File: src/rtl/buffer_ctrl_pkg.sv
// Shared types and sizing helpers for the capture buffer controller.
package buffer_ctrl_pkg;

  typedef enum logic [2:0] {
    ST_IDLE      = 3'd0,
    ST_ARMED     = 3'd1,
    ST_CAPTURING = 3'd2,
    ST_STOPPING  = 3'd3,
    ST_DONE      = 3'd4
  } seq_state_t;

  localparam int DEFAULT_CHANNELS = 8;

  // Banking mode selects 1..CHANNELS banks in powers of two, so it needs
  // enough bits to hold log2(CHANNELS); never narrower than one bit.
  function automatic int bank_mode_width(input int channels);
    int w;
    w = $clog2($clog2(channels) + 1);
    return (w < 1) ? 1 : w;
  endfunction

  localparam int BANK_MODE_WIDTH = bank_mode_width(DEFAULT_CHANNELS);

endpackage

File: src/rtl/rising_edge_detect.sv
// One-bit rising-edge detector for level-style software commands.
module rising_edge_detect (
  input  logic clk,
  input  logic srst,
  input  logic din,
  output logic rise
);

  logic din_d_q;
  logic din_d_d;
  logic hold_q;
  logic hold_d;

  // A level already high when reset is applied must drop before it can
  // count as a new command, so hold blocks the edge until din is seen low.
  always_comb begin
    din_d_d = din;
    hold_d  = hold_q & din;
  end

  always_ff @(posedge clk) begin
    if (srst) begin
      din_d_q <= 1'b0;
      hold_q  <= din;
    end else begin
      din_d_q <= din_d_d;
      hold_q  <= hold_d;
    end
  end

  assign rise = din & ~din_d_q & ~hold_q;

endmodule

File: src/rtl/buffer_capture_sequencer.sv
// Capture-domain sequencer: turns arm/stop/reset commands and a trigger into
// start/stop/reset pulses for the BRAM capture buffer and tracks its status.
module buffer_capture_sequencer
  import buffer_ctrl_pkg::*;
#(
  parameter int CHANNELS     = 8,
  parameter int LENGTH_WIDTH = 32,
  parameter int STOP_DELAY   = 4
) (
  input  logic                                 capture_clk,
  input  logic                                 capture_reset,
  input  logic [bank_mode_width(CHANNELS)-1:0] cfg_banking_mode,
  input  logic [LENGTH_WIDTH-1:0]              cfg_length,
  input  logic                                 cmd_arm,
  input  logic                                 cmd_stop,
  input  logic                                 cmd_sw_reset,
  input  logic                                 trigger,
  input  logic                                 capture_valid,
  input  logic                                 capture_full,
  input  logic                                 readout_done,
  output logic [bank_mode_width(CHANNELS)-1:0] capture_banking_mode,
  output logic                                 capture_start,
  output logic                                 capture_stop,
  output logic                                 capture_sw_reset,
  output logic [2:0]                           seq_state,
  output logic [LENGTH_WIDTH-1:0]              beat_count,
  output logic                                 data_ready
);

  localparam int BMW   = bank_mode_width(CHANNELS);
  localparam int DLY_W = (STOP_DELAY > 1) ? $clog2(STOP_DELAY) : 1;
  localparam logic [DLY_W-1:0] DLY_LAST = (STOP_DELAY > 1) ? DLY_W'(STOP_DELAY - 1) : '0;

  logic arm_rise;
  logic stop_rise;

  rising_edge_detect u_arm_edge (
    .clk  (capture_clk),
    .srst (capture_reset),
    .din  (cmd_arm),
    .rise (arm_rise)
  );

  rising_edge_detect u_stop_edge (
    .clk  (capture_clk),
    .srst (capture_reset),
    .din  (cmd_stop),
    .rise (stop_rise)
  );

  seq_state_t              state_q, state_d;
  logic [BMW-1:0]          bank_q, bank_d;
  logic [LENGTH_WIDTH-1:0] len_q, len_d;
  logic [LENGTH_WIDTH-1:0] beat_q, beat_d;
  logic [DLY_W-1:0]        delay_q, delay_d;
  logic                    start_q, start_d;
  logic                    stop_q, stop_d;
  logic                    swr_q, swr_d;
  logic                    ready_q, ready_d;
  logic                    len_hit;

  // Length reached means this beat makes the count equal the latched length.
  assign len_hit = (len_q != '0) && capture_valid && (beat_q == len_q - 1'b1);

  always_comb begin
    state_d = state_q;
    bank_d  = bank_q;
    len_d   = len_q;
    beat_d  = beat_q;
    delay_d = delay_q;
    start_d = 1'b0;
    stop_d  = 1'b0;
    swr_d   = 1'b0;
    ready_d = ready_q;

    if (cmd_sw_reset) begin
      // Gated by swr_q so a held abort cannot produce back-to-back pulses.
      state_d = ST_IDLE;
      ready_d = 1'b0;
      swr_d   = ~swr_q;
      stop_d  = (state_q == ST_CAPTURING);
    end else begin
      case (state_q)
        ST_IDLE: begin
          if (arm_rise) begin
            bank_d  = cfg_banking_mode;
            len_d   = cfg_length;
            swr_d   = ~swr_q;
            state_d = ST_ARMED;
          end
        end
        ST_ARMED: begin
          if (stop_rise) begin
            state_d = ST_IDLE;
          end else if (trigger) begin
            start_d = 1'b1;
            beat_d  = '0;
            state_d = ST_CAPTURING;
          end
        end
        ST_CAPTURING: begin
          if (capture_valid && (beat_q != '1)) begin
            beat_d = beat_q + 1'b1;
          end
          if (stop_rise || capture_full || len_hit) begin
            stop_d  = 1'b1;
            delay_d = '0;
            state_d = ST_STOPPING;
          end
        end
        ST_STOPPING: begin
          if (delay_q == DLY_LAST) begin
            ready_d = 1'b1;
            state_d = ST_DONE;
          end else begin
            delay_d = delay_q + 1'b1;
          end
        end
        ST_DONE: begin
          if (readout_done) begin
            ready_d = 1'b0;
            state_d = ST_IDLE;
          end
        end
        default: begin
          state_d = ST_IDLE;
        end
      endcase
    end
  end

  always_ff @(posedge capture_clk) begin
    if (capture_reset) begin
      state_q <= ST_IDLE;
      bank_q  <= '0;
      len_q   <= '0;
      beat_q  <= '0;
      delay_q <= '0;
      start_q <= 1'b0;
      stop_q  <= 1'b0;
      swr_q   <= 1'b0;
      ready_q <= 1'b0;
    end else begin
      state_q <= state_d;
      bank_q  <= bank_d;
      len_q   <= len_d;
      beat_q  <= beat_d;
      delay_q <= delay_d;
      start_q <= start_d;
      stop_q  <= stop_d;
      swr_q   <= swr_d;
      ready_q <= ready_d;
    end
  end

  assign capture_banking_mode = bank_q;
  assign capture_start        = start_q;
  assign capture_stop         = stop_q;
  assign capture_sw_reset     = swr_q;
  assign seq_state            = state_q;
  assign beat_count           = beat_q;
  assign data_ready           = ready_q;

endmodule
File: config.mk
export PLATFORM = asap7
export DESIGN_NAME = buffer_capture_sequencer
export DESIGN_NICKNAME = d
export VERILOG_FILES = /design/src/rtl/buffer_ctrl_pkg.sv /design/src/rtl/rising_edge_detect.sv /design/src/rtl/buffer_capture_sequencer.sv
export SDC_FILE = /design/constraint.sdc
export NUM_CORES = 1
export LEC_CHECK = 0
export ABC_AREA = 1
export CORE_MARGIN = 1
export CORE_UTILIZATION = 60
export CORNER = BC
export CTS_CLUSTER_DIAMETER = 25
export DETAILED_ROUTE_END_ITERATION = 8
export DONT_BUFFER_PORTS = 1
export GPL_TIMING_DRIVEN = 0
export PLACE_DENSITY = 0.86
export SLEW_MARGIN = 15
export SYNTH_ARGS = -nofsm -noshare
export SYNTH_HDL_FRONTEND = slang
export SYNTH_SLANG_ARGS = --single-unit
File: constraint.sdc
# times in ps, capacitances in fF
create_clock -name capture_clk -period 640 [get_ports capture_clk]
set_input_delay 160 -clock capture_clk [delete_from_list [all_inputs] [get_ports capture_clk]]
set_output_delay 160 -clock capture_clk [all_outputs]
set_load 3 [all_outputs]
* Yosys cells after proc, flatten, opt, wreduce, memory -nomap -nowiden
Cells that the tools add are included.
Widths: inputs -> output; s select.
** Cells by class
- Add/sub/neg operators :: 3
- Eq/ne operators :: 16
- Multiplexer cells :: 26
- Bitwise gates (word level) :: 13
- Reductions and logical operators :: 17
** Operators with widths (number)
- $mux 32 :: 3
- $pmux 32 s2 :: 1
- $add 32x1->32 const B :: 1
- $eq 32x32->1 :: 1
- $ne 32x32->1 const B :: 1
- $reduce_bool 32->1 :: 1
- $sub 32x1->32 const B :: 1
- $mux 3 :: 6
- $pmux 3 s5 :: 1
- $ne 2x2->1 const B :: 6
- $mux 1 :: 11
- $reduce_and 5->1 :: 2
- $not 1->1 :: 7
- $and 1x1->1 :: 6
- $eq 3x2->1 const B :: 2
- $reduce_and 3->1 :: 2
- $reduce_bool 2->1 :: 3
- $mux 2 :: 2
- $ne 2x1->1 const B :: 2
- $pmux 2 s2 :: 1
- $reduce_and 4->1 :: 1
- $reduce_or 4->1 :: 1
- $eq 3x1->1 const B :: 1
- $eq 3x3->1 const B :: 1
- 8 further kinds :: 11
** Storage, ports and cells
- Flip-flop bits (word level) :: 79
- Output and inout bits :: 41
- Word-level logic and storage cells :: 88

* Depth between registers and ports, before layout
Gate-level depths: netlist (run 1).
- Depth after elaboration :: 8
- Mapped depth :: 17

* Cells and area by module
A second synthesis (run 1) with hierarchy kept.
** Second synthesis, totals
- Cells, all modules :: 832
- Area total of the unflattened synthesis :: 95.820 µm²
** By module, submodules not included
- buffer_capture_sequencer :: times used 1, cells each 816, area each 93.458 µm²
- rising_edge_detect :: times used 2, cells each 8, area each 1.181 µm²

* Least setup slack after synthesis (run 1)
Ideal clock, no wire load.
- Path type :: input-to-reg
- From :: input cmd_arm
- To :: register len_q[1]
- Setup time :: 15.0 ps
- Data arrival time :: 299.4 ps
- Required time :: 625.0 ps
- Path slack :: 325.6 ps
- Cell stages on the path :: 7
- Buffers on the path :: 2
- Cell sequence :: AND3x1 -> AND3x1 -> AND2x2 -> BUFx2 -> BUFx2 -> AO21x1 -> AND2x2
** Between the ends
- Word-level cells in the longest chain between the ends :: 3
** RTL lines
- start: declaration :: line buffer_capture_sequencer.sv:14 : input logic cmd_arm,
- $and 1x1->1 (2 in series) :: line rising_edge_detect.sv:31 : assign rise = din & ~din_d_q & ~hold_q;
- $reduce_and 3->1 (no source line)
- end signal: assignment :: line buffer_capture_sequencer.sv:146 : len_q <= len_d;
- end: declaration :: line buffer_capture_sequencer.sv:53 : logic [LENGTH_WIDTH-1:0] len_q, len_d;
Every way passes these cells.
A chain may end at the register's enable or synchronous reset.

* Final worst setup path (run 1)
- From :: register beat_q[2] (netlist: beat_count[2])
- To :: register beat_q[28] (netlist: beat_count[28])
** Between the ends
- Word-level cells in the longest chain between the ends :: 4
** RTL lines
- start: declaration :: line buffer_capture_sequencer.sv:54 : logic [LENGTH_WIDTH-1:0] beat_q, beat_d;
- start signal: assignment :: line buffer_capture_sequencer.sv:147 : beat_q <= beat_d;
- branches (longest 4 deep; another with $add 32x1->32)
Parallel ways; which one is timed is not known. The select of a mux whose other input is x is not followed.

==> results of run 1 <==
-- through the flow --
stage / instances / setup WS (ps)
6_report: 922 / 302
5_1_grt: 922 / 293
4_1_cts: 922 / 308
3_5_place_dp: 906 / 299
3_3_place_gp: 906 / 299
2_1_floorplan: 816 / 326
-- layout by cell type, fill, tap and decap left out, types with 19 or more instances in the layout --
cell type	n
INVx1_ASAP7_75t_R	117
OA21x2_ASAP7_75t_R	19
AND2x2_ASAP7_75t_R	46
AND3x1_ASAP7_75t_R	30
AO21x1_ASAP7_75t_R	40
NAND2x1_ASAP7_75t_R	138
NOR2x1_ASAP7_75t_R	98
AOI21x1_ASAP7_75t_R	54
BUFx2_ASAP7_75t_R	19
XNOR2x2_ASAP7_75t_R	23
OAI21x1_ASAP7_75t_R	19
XOR2x2_ASAP7_75t_R	45
DFFHQNx1_ASAP7_75t_R	79
NAND3x1_ASAP7_75t_R	19
-- tightest hold or removal path, cell delays in order, from the launching register on --
cell,delay [ps]
DFFHQNx1_ASAP7_75t_R,39
INVx1_ASAP7_75t_R,6
OA21x2_ASAP7_75t_R,16
-- power breakdown --
group	total, uW	switching [uW]	internal (uW)
Combinational	201	112	89.0
Sequential	200	6.62	193
Clock	136	70.9	65.0
Total	536	189	347
-- final timing paths --
| kind | to | slack (ps) | start |
|---|---|---|---|
| min | u_arm_edge.hold_q | 47 | u_arm_edge.hold_q |
| max reg2reg | beat_count[28] | 302 | beat_count[2] |
| min reg2reg | u_arm_edge.hold_q | 47 | u_arm_edge.hold_q |
| max | beat_count[28] | 302 | beat_count[2] |
-- layer usage --
layer	vias to the layer above	GRT usage (%)
M1	2584	-
M2	3446	24.7
M5	0	3.18
M3	343	23.0
M7	-	0
M6	0	0
M4	78	3.53
-- flip-flops by register name (all words and copies together), names as in the netlist --
name	cells
beat_count	32
len_q	32
seq_state	3
capture_banking_mode	2
delay_q	2
capture_start	1
capture_stop	1
capture_sw_reset	1
data_ready	1
u_arm_edge.din_d_q	1
u_arm_edge.hold_q	1
u_stop_edge.din_d_q	1
u_stop_edge.hold_q	1
-- cell families (layout without fill, tap and decap cells) --
| group | count (synthesis) | in the layout | synth area share, % |
|---|---|---|---|
| compound gates | 149 | 149 | 17.1 |
| flops | 79 | 79 | 24.6 |
| simple gates | 372 | 372 | 38.1 |
| buf+inv | 148 | 164 | 8.56 |
| xor+xnor | 68 | 68 | 11.6 |
-- cell type report --
class / count / area, um2 / share of cell area (%)
Clock inverter: 4 / 0.292 / 0.297
Buffer: 28 / 2.70 / 2.75
Inverter: 120 / 5.32 / 5.42
Clock buffer: 12 / 1.59 / 1.62
Tap cell: 90 / 2.62 / 2.67
Multi-Input combinational cell: 589 / 62.7 / 63.8
Sequential cell: 79 / 23.0 / 23.5
==> results by stage, run 1 <==
Setup path:
- Grouping stages by cell kind, the critical path spends the most delay in simple AND/OR/NAND/NOR gates.
- Counting buffers and inverters, the worst setup path is 16 cells deep.
- The slowest stage of the critical path belongs to the cell DFFHQNx1_ASAP7_75t_R.
- Together, buffers and inverters on the worst path number 3.
- The critical path's largest stage delay is 53 ps.
- The worst path required time is 678 ps.
- The endpoint arrival time on the critical path is 377 ps.
- By startpoint and endpoint, the worst setup path is classified as reg2reg.
- In this design, the critical path's most frequently occurring cell is NAND2x2_ASAP7_75t_R.
- The startpoint class of the critical path is a flop.
- The critical path goes through INVx3, AND2x4, AND3x4, NAND2x2, NOR2x2, NAND2x2, NOR2x2, NAND2x2, NOR2x2, NAND2x2, OAI21x1, AOI21x1, BUFx6f, BUFx6f, NAND2x1, AOI21x1.
- The critical path capture point type is a flop.
- The maximum fanout along the worst path is 10.
- The depth of the worst register-to-register path is 16.

Clocking:
- The number of H-tree levels is 3.
- At the later pin of the worst-skew pair, clock insertion delay measures 50 ps.
- Post-CTS repair changed the size of 0 cells.
- In this run, CTS created clock tree buffers numbering 9.
- After clock tree synthesis, the clock-pin slew on the worst setup and hold paths is 19 ps.
- Once the clock tree was built, the setup fixing pass inserted 0 buffers.
- The number of hold buffers added after CTS is 0.
- The clock sink count is 79.
- TritonCTS built the clock tree.
- The longest clock path from root to sink contains 2 buffers.
- The cell at the root of the clock tree is BUFx4_ASAP7_75t_R.

Floorplanning:
- Row generation in the floorplan step produced 45 rows.
- In this run the vertical extent of the chip is 14.5 um.
- The floorplan step defined a die boundary enclosing 210 um2.
- For this design the top-level I/O count stands at 84.
- For this configuration, the core starts out at a cell density of 62.1%.
- The area of the core region is 151 um2.
- The die width is 14.5 um.

Detailed routing:
- Detailed routing placed a total of 938 um of wire on M3.
- Dividing the detail-routed via count by the number of cells gives 7.00.
- The via count is 6451.
- After detailed routing, the total wire length is 1890 um.
- Once detail routing completed, the nets flagged for antenna violations numbered 0.
- Signal routing reaches up to M5.
- Before antenna repair, the detailed router went through 4 iterations.
- The routed length on M2 is 708 um.
- After detailed routing, the average wire length per cell comes to 2.05 um.
- The post-detailed-route DRC marker count is 0.
- The wire length on M4 is 176 um.
- The iteration-0 DRC count of the detailed router is 81.

Min path:
- The worst hold path passes through 2 cells.
- The worst hold-check path type is reg2reg.

Synth:
- Among all flip-flop cells after synthesis, the most frequent one is DFFHQNx1_ASAP7_75t_R.
- Yosys attributes the largest share of cell area to DFFHQNx1_ASAP7_75t_R 25%, NAND2x1_ASAP7_75t_R 13%, NOR2x1_ASAP7_75t_R 9.1%.
- Counting every net in the synthesized netlist gives 859.
- The sequential cell area fraction in the yosys report is 24.6%.
- The cell area that synthesis handed to floorplanning was 93.7 um2.
- The post-synthesis register bit count is 79.
- Counting flops with an async set or reset pin after synthesis yields a share of 0%.
- The most repeated cell in the gate-level netlist after synthesis is NAND2x1_ASAP7_75t_R.
- The cell count after synthesis is 816.
- The share of synthesized area in the top cell type comes to 24.6%.
- The number of distinct library cell variants in the gate-level netlist after synthesis is 31.
- The most area-hungry cell type in the Yosys netlist is DFFHQNx1_ASAP7_75t_R.
- The yosys synthesis warning count is 1.
- The commonest cells after synthesis are 138 x NAND2x1_ASAP7_75t_R, 117 x INVx1_ASAP7_75t_R, 98 x NOR2x1_ASAP7_75t_R, 79 x DFFHQNx1_ASAP7_75t_R, 54 x AOI21x1_ASAP7_75t_R.
- Averaged over all synthesized cells, the footprint is 0.115 um2.

Power:
- In this run the power density over the cells is 5460 nW/um2.
- The leakage power summed over all cells is 0.0660 uW.
- IR analysis of the VDD net gives a maximum drop of 2.14 mV.
- Overall power consumption after layout is estimated at 536 uW.

STA:
- For the final database, setup skew stands at 3.13 ps.
- The worst pin sits at a relative slew slack of 78.6%.
- After routing, the total negative slack on setup checks comes to 0 ps.
- Setup repair after global routing left no endpoint under its margin.
- Hold timing on the final database bottoms out at a slack of 47.3 ps.
- The timing-limited maximum frequency is 2.96 GHz.
- At the pin with the least slew margin, the transition time is 68.5 ps.
- Subtracting the final worst setup slack from the clock period gives 338 ps.
- The final number of hold-violating endpoints is 0.
- The number of max-slew violations in the final report is 0.
- The final setup violation count is 0.
- The final clock period utilization by the worst path is 52.9%.

Placement:
- Summed over all nets, the half-perimeter wirelength after detailed placement is 1510 um.
- The global placement routability congestion is 0.577.
- In this run the cell area measured after placement is 96.3 um2.
- The count of buffers added on input and output ports is 0.

Layout:
- The filler cells instantiated in the layout total 811.
- The number of nets in the final layout is 870.
- The number of antenna cells inserted is 0.
- With fillers left out, the area of the finished cells amounts to 98.2 um2.
- The final core utilization is 65.1%.
- The share of cells above drive strength 1 is 25.4%.
- Compared with the post-synthesis result, the final layout area differs by 4.81%.

Global routing:
- The pin count of the biggest net entering global routing is 14.
- The via count of the first global-routing pass is 5976.
- For this run the aggregate overflow at the end of global routing stands at 0.
- The total global-route track usage is 11.2%.
- The first global-routing pass estimated 2950 um of wire.

Run:
- The number of violations of the max-capacitance limit is 0.

Status:
- The run finished with clean final reports.
Power figures use the tool's default switching activity.
==> run 2, diff against run 1 <==
- CORE_UTILIZATION: 60 -> 58
- PLACE_DENSITY: 0.86 -> 0.87
- clock period: 640 -> 273 ps (I/O delays scaled with it)
==> results by stage, run 2 (synthesis results as in run 1) <==
Status:
- The run finished, with violations left.
- The checks that failed: setup timing.

Floorplanning:
- The area of the core region is 157 um2 (+4.0%).
- The height of the chip is 14.7 um (+1.5%).
- The number of placement rows is 46 (+2.2%).
- The starting density of the core is 59.7% (-2.4 points).
- The die width is 14.7 um (+1.5%).
- The die footprint is 216 um2 (+3.0%).
- The boundary pin count is 84 (unchanged).

Layout:
- The area used by multi-input combinational logic is 66.1 um2 (+5.5%).
- The area growth from synthesis to layout is 16.7%.
- In the layout the commonest cells are 113 x INVx1_ASAP7_75t_R, 93 x NAND2x1_ASAP7_75t_R, 88 x NOR2x1_ASAP7_75t_R.
- The filler cell count in the final layout is 731 (-9.9%).
- The number of antenna cells inserted came to 0 (unchanged).
- Leaving out fill and tap cells, the most frequent cell in the layout is INVx1_ASAP7_75t_R.
- The number of nets in the final layout is 930 (+6.9%).
- The share of cells above drive strength 1 is 38.8% (+13 points).
- The area occupied by registers is 23.2 um2 (+0.89%).

Detailed routing:
- The remaining antenna violation count after routing was 0 (unchanged).
- The iteration-0 DRC count of the detailed router came to 100 (+23%).
- The post-detailed-route DRC marker count is 0 (unchanged).
- The wire length on M4 is 212 um (+20%).
- The wire length on M3 is 1080 um (+15%).
- The routed wire length came to 2120 um (+12%).
- The routed length on M2 is 745 um (+5.2%).
- The via count is 6823 (+5.8%).
- The via density per instance is 6.93 (-0.90%).
- The routed wire length per instance came to 2.16 um (+5.2%).
- The count of TritonRoute iterations in the first routing pass is 4 (unchanged).

STA:
- The final clock period utilization by the worst path is 105% (+52 points).
- The setup total negative slack came to -249 ps (-249 ps).
- The final number of hold-violating endpoints is 0 (unchanged).
- The final setup violation count is 35 (+35).
- The transition time at the pin with the least slew margin came to 75.5 ps (+7.03 ps).
- The worst setup slack after layout is -12.7 ps (-314 ps).
- The worst hold slack across all endpoints came to 13.4 ps (-33.9 ps).
- The headroom to the max-slew limit is 76.4% (-2.2 points).
- The number of max-slew violations in the final report came to 0 (unchanged).
- The setup clock skew after layout is 4.21 ps (+1.08 ps).
- The timing-limited maximum frequency is 3.50 GHz (+18%).
- Setup repair after global routing could not meet its margin everywhere.
- The final critical delay including setup and external delays was 286 ps (-52.7 ps).

Setup path:
- The critical path's largest stage delay is 55 ps (+2 ps).
- The class of the most critical setup path is reg2reg.
- The number of buffer and inverter stages on the critical path is 2 (-1).
- STA classifies the critical path startpoint as a flop.
- The critical path capture point type is a flop.
- The endpoint arrival time on the critical path is 328 ps (-49 ps).
- The kind of cell with the highest combined delay along the critical path is simple AND/OR/NAND/NOR gates.
- The cell type of the slowest stage on the worst timing path is DFFHQNx2_ASAP7_75t_R.
- The critical path goes through NAND2x2, NOR2x2, NAND2x2, NOR2x2, NAND2x2, XNOR2x2, NOR2x1, NAND2x1, INVx1, NAND2x1, NOR2x1, AOI21x1, AOI21x1, BUFx3, OAI21x1, NOR2x1.
- The worst path required time was 315 ps (-364 ps).
- The maximum fanout along the worst path is 6 (-4).

Run:
- The number of violations of the max-capacitance limit came to 0 (unchanged).

Global routing:
- The total overflow reported by the global router is 0 (unchanged).
- The wire length of the first global-routing pass is 3240 um (+9.9%).
- The total global-route track usage is 12.1% (+0.82 points).
- The via count of the first global-routing pass is 6375 (+6.7%).
- The pin count of the biggest net entering global routing was 15 (+1).

Power:
- The leakage power summed over all cells is 0.0807 uW (+22%).
- The power per cell area is 13300 nW/um2 (+140%).
- The worst supply voltage drop on vdd is 4.41 mV (+110%).

Clocking:
- Clock tree synthesis selected as its root buffer the cell BUFx4_ASAP7_75t_R.
- TritonCTS built the clock tree.
- The number of H-tree levels is 3 (unchanged).
- The clock sink count came to 79 (unchanged).
- The clock-pin slew of the registers on the worst-case setup and hold paths is 22 ps (+2 ps).
- The latest clock arrival within the worst-skew pair is 50 ps (about the same).
- The number of buffers created by CTS came to 9 (unchanged).
- The buffer depth of the longest clock path is 2 (unchanged).
- The number of hold buffers added after CTS is 0 (unchanged).

Placement:
- The sum of net half-perimeters after detailed placement was 1510 um (+0.28%).
- The count of input and output buffers is 0 (unchanged).
- The global placement routability congestion is 0.587 (+1.8%).

Min path:
- The worst hold-check path type is in2reg.
run 2: power by group:
group	internal, uW	switching [uW]	leakage (uW)
registers	453	15.9	0.0136
clock network	256	178	0.00248
logic	256	296	0.0646
total	965	490	0.0807
run 2: layout make-up:
type / count / area share (%)
Tap cell: 92 / 2.45
Clock buffer: 13 / 2.25
Multi-Input combinational cell: 589 / 60.4
Buffer: 27 / 2.65
Timing Repair Buffer: 61 / 5.78
Sequential cell: 79 / 21.2
Inverter: 120 / 4.93
Clock inverter: 3 / 0.240
run 2: repair_timing:
item / in CTS / in global routing
cloned: 4 / 0
setup buffers: 45 / 12
pin swaps: 30 / 29
gates resized for setup: 51 / 17
setup endpoints to repair: 36 / 36
run 2: per-stage QoR:
stage / std cells / total power, uW / worst slack [ps] / utilization, % / cell area (um2)
after floorplan: 816 / 922 / -25.7 / - / 95.1
after global placement: 908 / 955 / -51.8 / 62.3 / 97.7
after global routing: 984 / 1490 / -18.9 / 69.7 / 109
after detailed placement: 908 / 960 / -53.3 / 62.3 / 97.7
final: 984 / 1450 / -12.7 / 69.7 / 109
after CTS: 973 / 1430 / -15.4 / 68.5 / 107
run 2: final timing paths:
check / startpoint / to / slack (ps) / cells after the start
min: trigger / capture_start / 13 / 1
min reg2reg: u_arm_edge.hold_q / u_arm_edge.hold_q / 47 / 2
max reg2reg: len_q[3] / delay_q[1] / -13 / 16
max: len_q[3] / delay_q[1] / -13 / 16
run 2: routing by layer:
layer	part of all wire (%)	track usage, %	vias to the layer above
M1	-	-	2702
M2	35	25.8	3622
M3	51	25.5	409
M4	10	3.22	88
M7	0	0	-
M5	4.0	3.70	2
M6	0	0	0
==> run 3, diff against run 2 <==
- CELL_PAD_IN_SITES_DETAIL_PLACEMENT: not set -> 1
- CELL_PAD_IN_SITES_GLOBAL_PLACEMENT: not set -> 1
- CORE_UTILIZATION: 58 -> 45
==> results by stage, run 3 (synthesis results as in run 1) <==
Floorplanning:
- The die footprint is 270 um2 (+25%).
- The number of placement rows is 53 (+15%).
- The area of the core region was 206 um2 (+31%).
- The height of the chip is 16.4 um (+12%).
- The die width is 16.4 um (+12%).
- The starting density of the core was 45.6% (-14 points).
- The boundary pin count is 84 (unchanged).

Power:
- The net switching power came to 498 uW (+1.6%).
- The clock share of power was 24.7% (-5.1 points).
- The relative contribution of sequential cells to total power is 34.7% (+2.5 points).
- The portion of total power attributed to combinational logic is 40.6% (+2.7 points).
- The worst supply voltage drop on vdd is 3.74 mV (-15%).
- The power per cell area is 12400 nW/um2 (-7.0%).
- The share of total power consumed by net switching is 36.8% (+3.1 points).
- The leakage power summed over all cells is 0.0813 uW (+0.81%).
- The internal power of the cells is 855 uW (-11%).

Setup path:
- On the critical path, the stage with the largest delay is an instance of DFFHQNx2_ASAP7_75t_R.
- The maximum fanout along the worst path was 8 (+2).
- Walking the worst path, the cells encountered are INVx4, AND2x4, AND3x4, NAND2x2, NOR2x2, NAND2x2, NOR2x2, NAND2x2, NOR2x2, NAND2x2, OAI21x1, AOI21x1, BUFx6f, BUFx12f, NAND2x1, AOI21x1.
- The worst path required time is 311 ps (-4 ps).
- The origin of the critical flop-to-flop path is beat_count[2].
- STA classifies the critical path startpoint as a flop.
- The critical path is of the reg2reg type.
- The number of buffer and inverter stages on the critical path is 3 (+1).
- The instance count on the critical path was 16 (unchanged).
- The timing startpoint of the critical path is beat_count[2].
- The endpoint arrival time on the critical path is 324 ps (-4 ps).
- The dominant cell type by count on the critical path is NAND2x2_ASAP7_75t_R.
- The register-to-register path setup slack is -13 ps (about the same).
- On the critical path the largest part of the delay comes from simple AND/OR/NAND/NOR gates.
- The critical path capture point type is a flop.
- In this run the critical register-to-register path is captured at beat_count[14].
- The critical path's largest stage delay is 49 ps (-6 ps).
- The depth of the worst register-to-register path is 16 (unchanged).
- The worst setup path endpoint is beat_count[14].

Status:
- The checks that failed: setup timing.
- The flow ran to the end, but the final reports show violations.

Placement:
- The count of input and output buffers is 0 (unchanged).
- The global placement routability congestion came to 0.564 (-3.9%).
- The cell count after placement is 922 (+1.5%).
- The sum of net half-perimeters after detailed placement is 1720 um (+14%).

Clocking:
- The number of buffers created by CTS is 9 (unchanged).
- TritonCTS built the clock tree.
- The buffer depth of the longest clock path is 2 (unchanged).
- The number of H-tree levels was 3 (unchanged).
- The cell at the root of the clock tree is BUFx4_ASAP7_75t_R.
- The latest clock arrival within the worst-skew pair is 51 ps (about the same).
- The clock-pin slew of the registers on the worst-case setup and hold paths was 22 ps (about the same).
- The clock sink count is 79 (unchanged).

Min path:
- The worst hold-check path type is in2reg.
- The startpoint identified for the worst hold timing path is cmd_arm.

Detailed routing:
- The post-detailed-route DRC marker count is 0 (unchanged).
- The wire length on M4 is 163 um (-23%).
- The routed length on M2 is 919 um (+23%).
- The routed wire length is 2450 um (+15%).
- The routed wire length per instance came to 2.45 um (+14%).
- The count of TritonRoute iterations in the first routing pass is 4 (unchanged).
- Routed signal wires occupy layers up through M5.
- The remaining antenna violation count after routing is 0 (unchanged).
- The via density per instance is 6.95 (+0.27%).
- The via count is 6939 (+1.7%).
- The iteration-0 DRC count of the detailed router is 117 (+17%).
- The wire length on M3 is 1280 um (+19%).

STA:
- The worst hold slack across all endpoints is 13.9 ps (+0.435 ps).
- The final clock period utilization by the worst path is 105% (about the same).
- The setup clock skew after layout came to 4.34 ps (+0.135 ps).
- The setup total negative slack came to -323 ps (-74.0 ps).
- The headroom to the max-slew limit was 78.4% (+2.0 points).
- The final setup violation count is 35 (unchanged).
- The number of max-slew violations in the final report is 0 (unchanged).
- The transition time at the pin with the least slew margin is 69.0 ps (-6.55 ps).
- The timing-limited maximum frequency is 3.50 GHz (about the same).
- Setup repair after global routing could not meet its margin everywhere.
- The final number of hold-violating endpoints was 0 (unchanged).
- The final critical delay including setup and external delays is 286 ps (-0.127 ps).
- The worst setup slack after layout came to -12.6 ps (+0.127 ps).

Layout:
- Leaving out fill and tap cells, the most frequent cell in the layout is INVx1_ASAP7_75t_R.
- The filler cell count in the final layout is 1441 (+97%).
- The number of antenna cells inserted is 0 (unchanged).
- In the layout the commonest cells are 113 x INVx1_ASAP7_75t_R, 91 x NOR2x1_ASAP7_75t_R, 90 x NAND2x1_ASAP7_75t_R.
- The share of cells above drive strength 1 came to 39.0% (+0.22 points).
- The filler-free cell count of the finished design is 998 (+1.4%).
- The area added between synthesis and finish is 16.8% (about the same).
- The number of nets in the final layout is 930 (unchanged).

Global routing:
- The pin count of the biggest net entering global routing is 15 (unchanged).
- The wire length of the first global-routing pass is 3620 um (+12%).
- The total global-route track usage came to 10.9% (-1.1 points).
- The total overflow reported by the global router is 0 (unchanged).
- The via count of the first global-routing pass is 6759 (+6.0%).

Run:
- The number of violations of the max-capacitance limit is 0 (unchanged).
run 3: changes by cell type in the layout (fill, tap and decap cells not counted), moves of 2 or more:
cell,delta
BUFx6f_ASAP7_75t_R,-3
NOR2x1_ASAP7_75t_R,+3
NOR2x2_ASAP7_75t_R,-3
NAND2x1_ASAP7_75t_R,-3
BUFx24_ASAP7_75t_R,-2
DFFHQNx2_ASAP7_75t_R,+2
DFFHQNx1_ASAP7_75t_R,-2
NAND2x2_ASAP7_75t_R,+3
INVx5_ASAP7_75t_R,+4
BUFx12f_ASAP7_75t_R,+3
run 3: worst register-to-register path: stages, from the launching register on:
cell and delay (ps):
DFFHQNx2_ASAP7_75t_R 49, INVx4_ASAP7_75t_R 14, AND2x4_ASAP7_75t_R 19, AND3x4_ASAP7_75t_R 18, NAND2x2_ASAP7_75t_R 11, NOR2x2_ASAP7_75t_R 13
NAND2x2_ASAP7_75t_R 16, NOR2x2_ASAP7_75t_R 14, NAND2x2_ASAP7_75t_R 12, NOR2x2_ASAP7_75t_R 14, NAND2x2_ASAP7_75t_R 11, OAI21x1_ASAP7_75t_R 9
AOI21x1_ASAP7_75t_R 13, BUFx6f_ASAP7_75t_R 23, BUFx12f_ASAP7_75t_R 22, NAND2x1_ASAP7_75t_R 10, AOI21x1_ASAP7_75t_R 8
run 3: metrics by stage:
stage               setup WS (ps)  power (uW)  instance area, um2  utilization (%)
global placement            -53.9         960                98.2             47.8
CTS                         -16.5        1330                 108             52.4
detailed placement          -57.6         965                98.2             47.8
finish                      -12.6        1350                 109             53.2
global route                -23.8        1390                 109             53.2
floorplan                   -25.7         922                95.1                -
run 3: worst min-delay path by stage:
stage | end | slack (ps) | depth (start not counted)
5_1_grt | u_stop_edge.hold_q | 10 | 1
6_report | u_arm_edge.hold_q | 14 | 1
3_5_place_dp | u_stop_edge.hold_q | 48 | 2
3_3_place_gp | u_arm_edge.hold_q | 47 | 2
2_1_floorplan | u_arm_edge.hold_q | 46 | 2
4_1_cts | u_stop_edge.hold_q | 12 | 1
run 3: power groups by stage:
stage               combinational (uW)  clock (uW)  sequential (uW)
global placement                   474           0              486
CTS                                533         333              469
floorplan                          439           0              483
detailed placement                 479           0              486
global route                       569         347              470
finish                             549         334              469
run 3: timing repair:
| item | CTS | global route |
|---|---|---|
| hold buffers | 0 | 0 |
| endpoints found under the setup margin | 36 | 35 |
| resized for setup | 64 | 13 |
| setup buffers | 45 | 10 |
| pin swaps | 37 | 32 |
| gates cloned | 4 | 1 |
run 3: metal layers:
layer / vias to the layer above / GRT usage [%]
M6: 0 / 0
M4: 70 / 3.00
M2: 3862 / 23.1
M1: 2702 / -
M3: 305 / 23.9
M7: - / 0
M5: 0 / 2.60
run 3: final cells by class:
type | instances | area (um2) | area share (%)
repair buffers | 60 | 6.53 | 5.97
plain buffers | 28 | 3.05 | 2.79
clock inverters | 5 | 0.452 | 0.413
flip-flops and latches | 79 | 23.3 | 21.3
multi-input cells | 589 | 66.1 | 60.4
clock buffers | 11 | 1.47 | 1.35
inverters | 120 | 5.42 | 4.96
well taps | 106 | 3.09 | 2.83
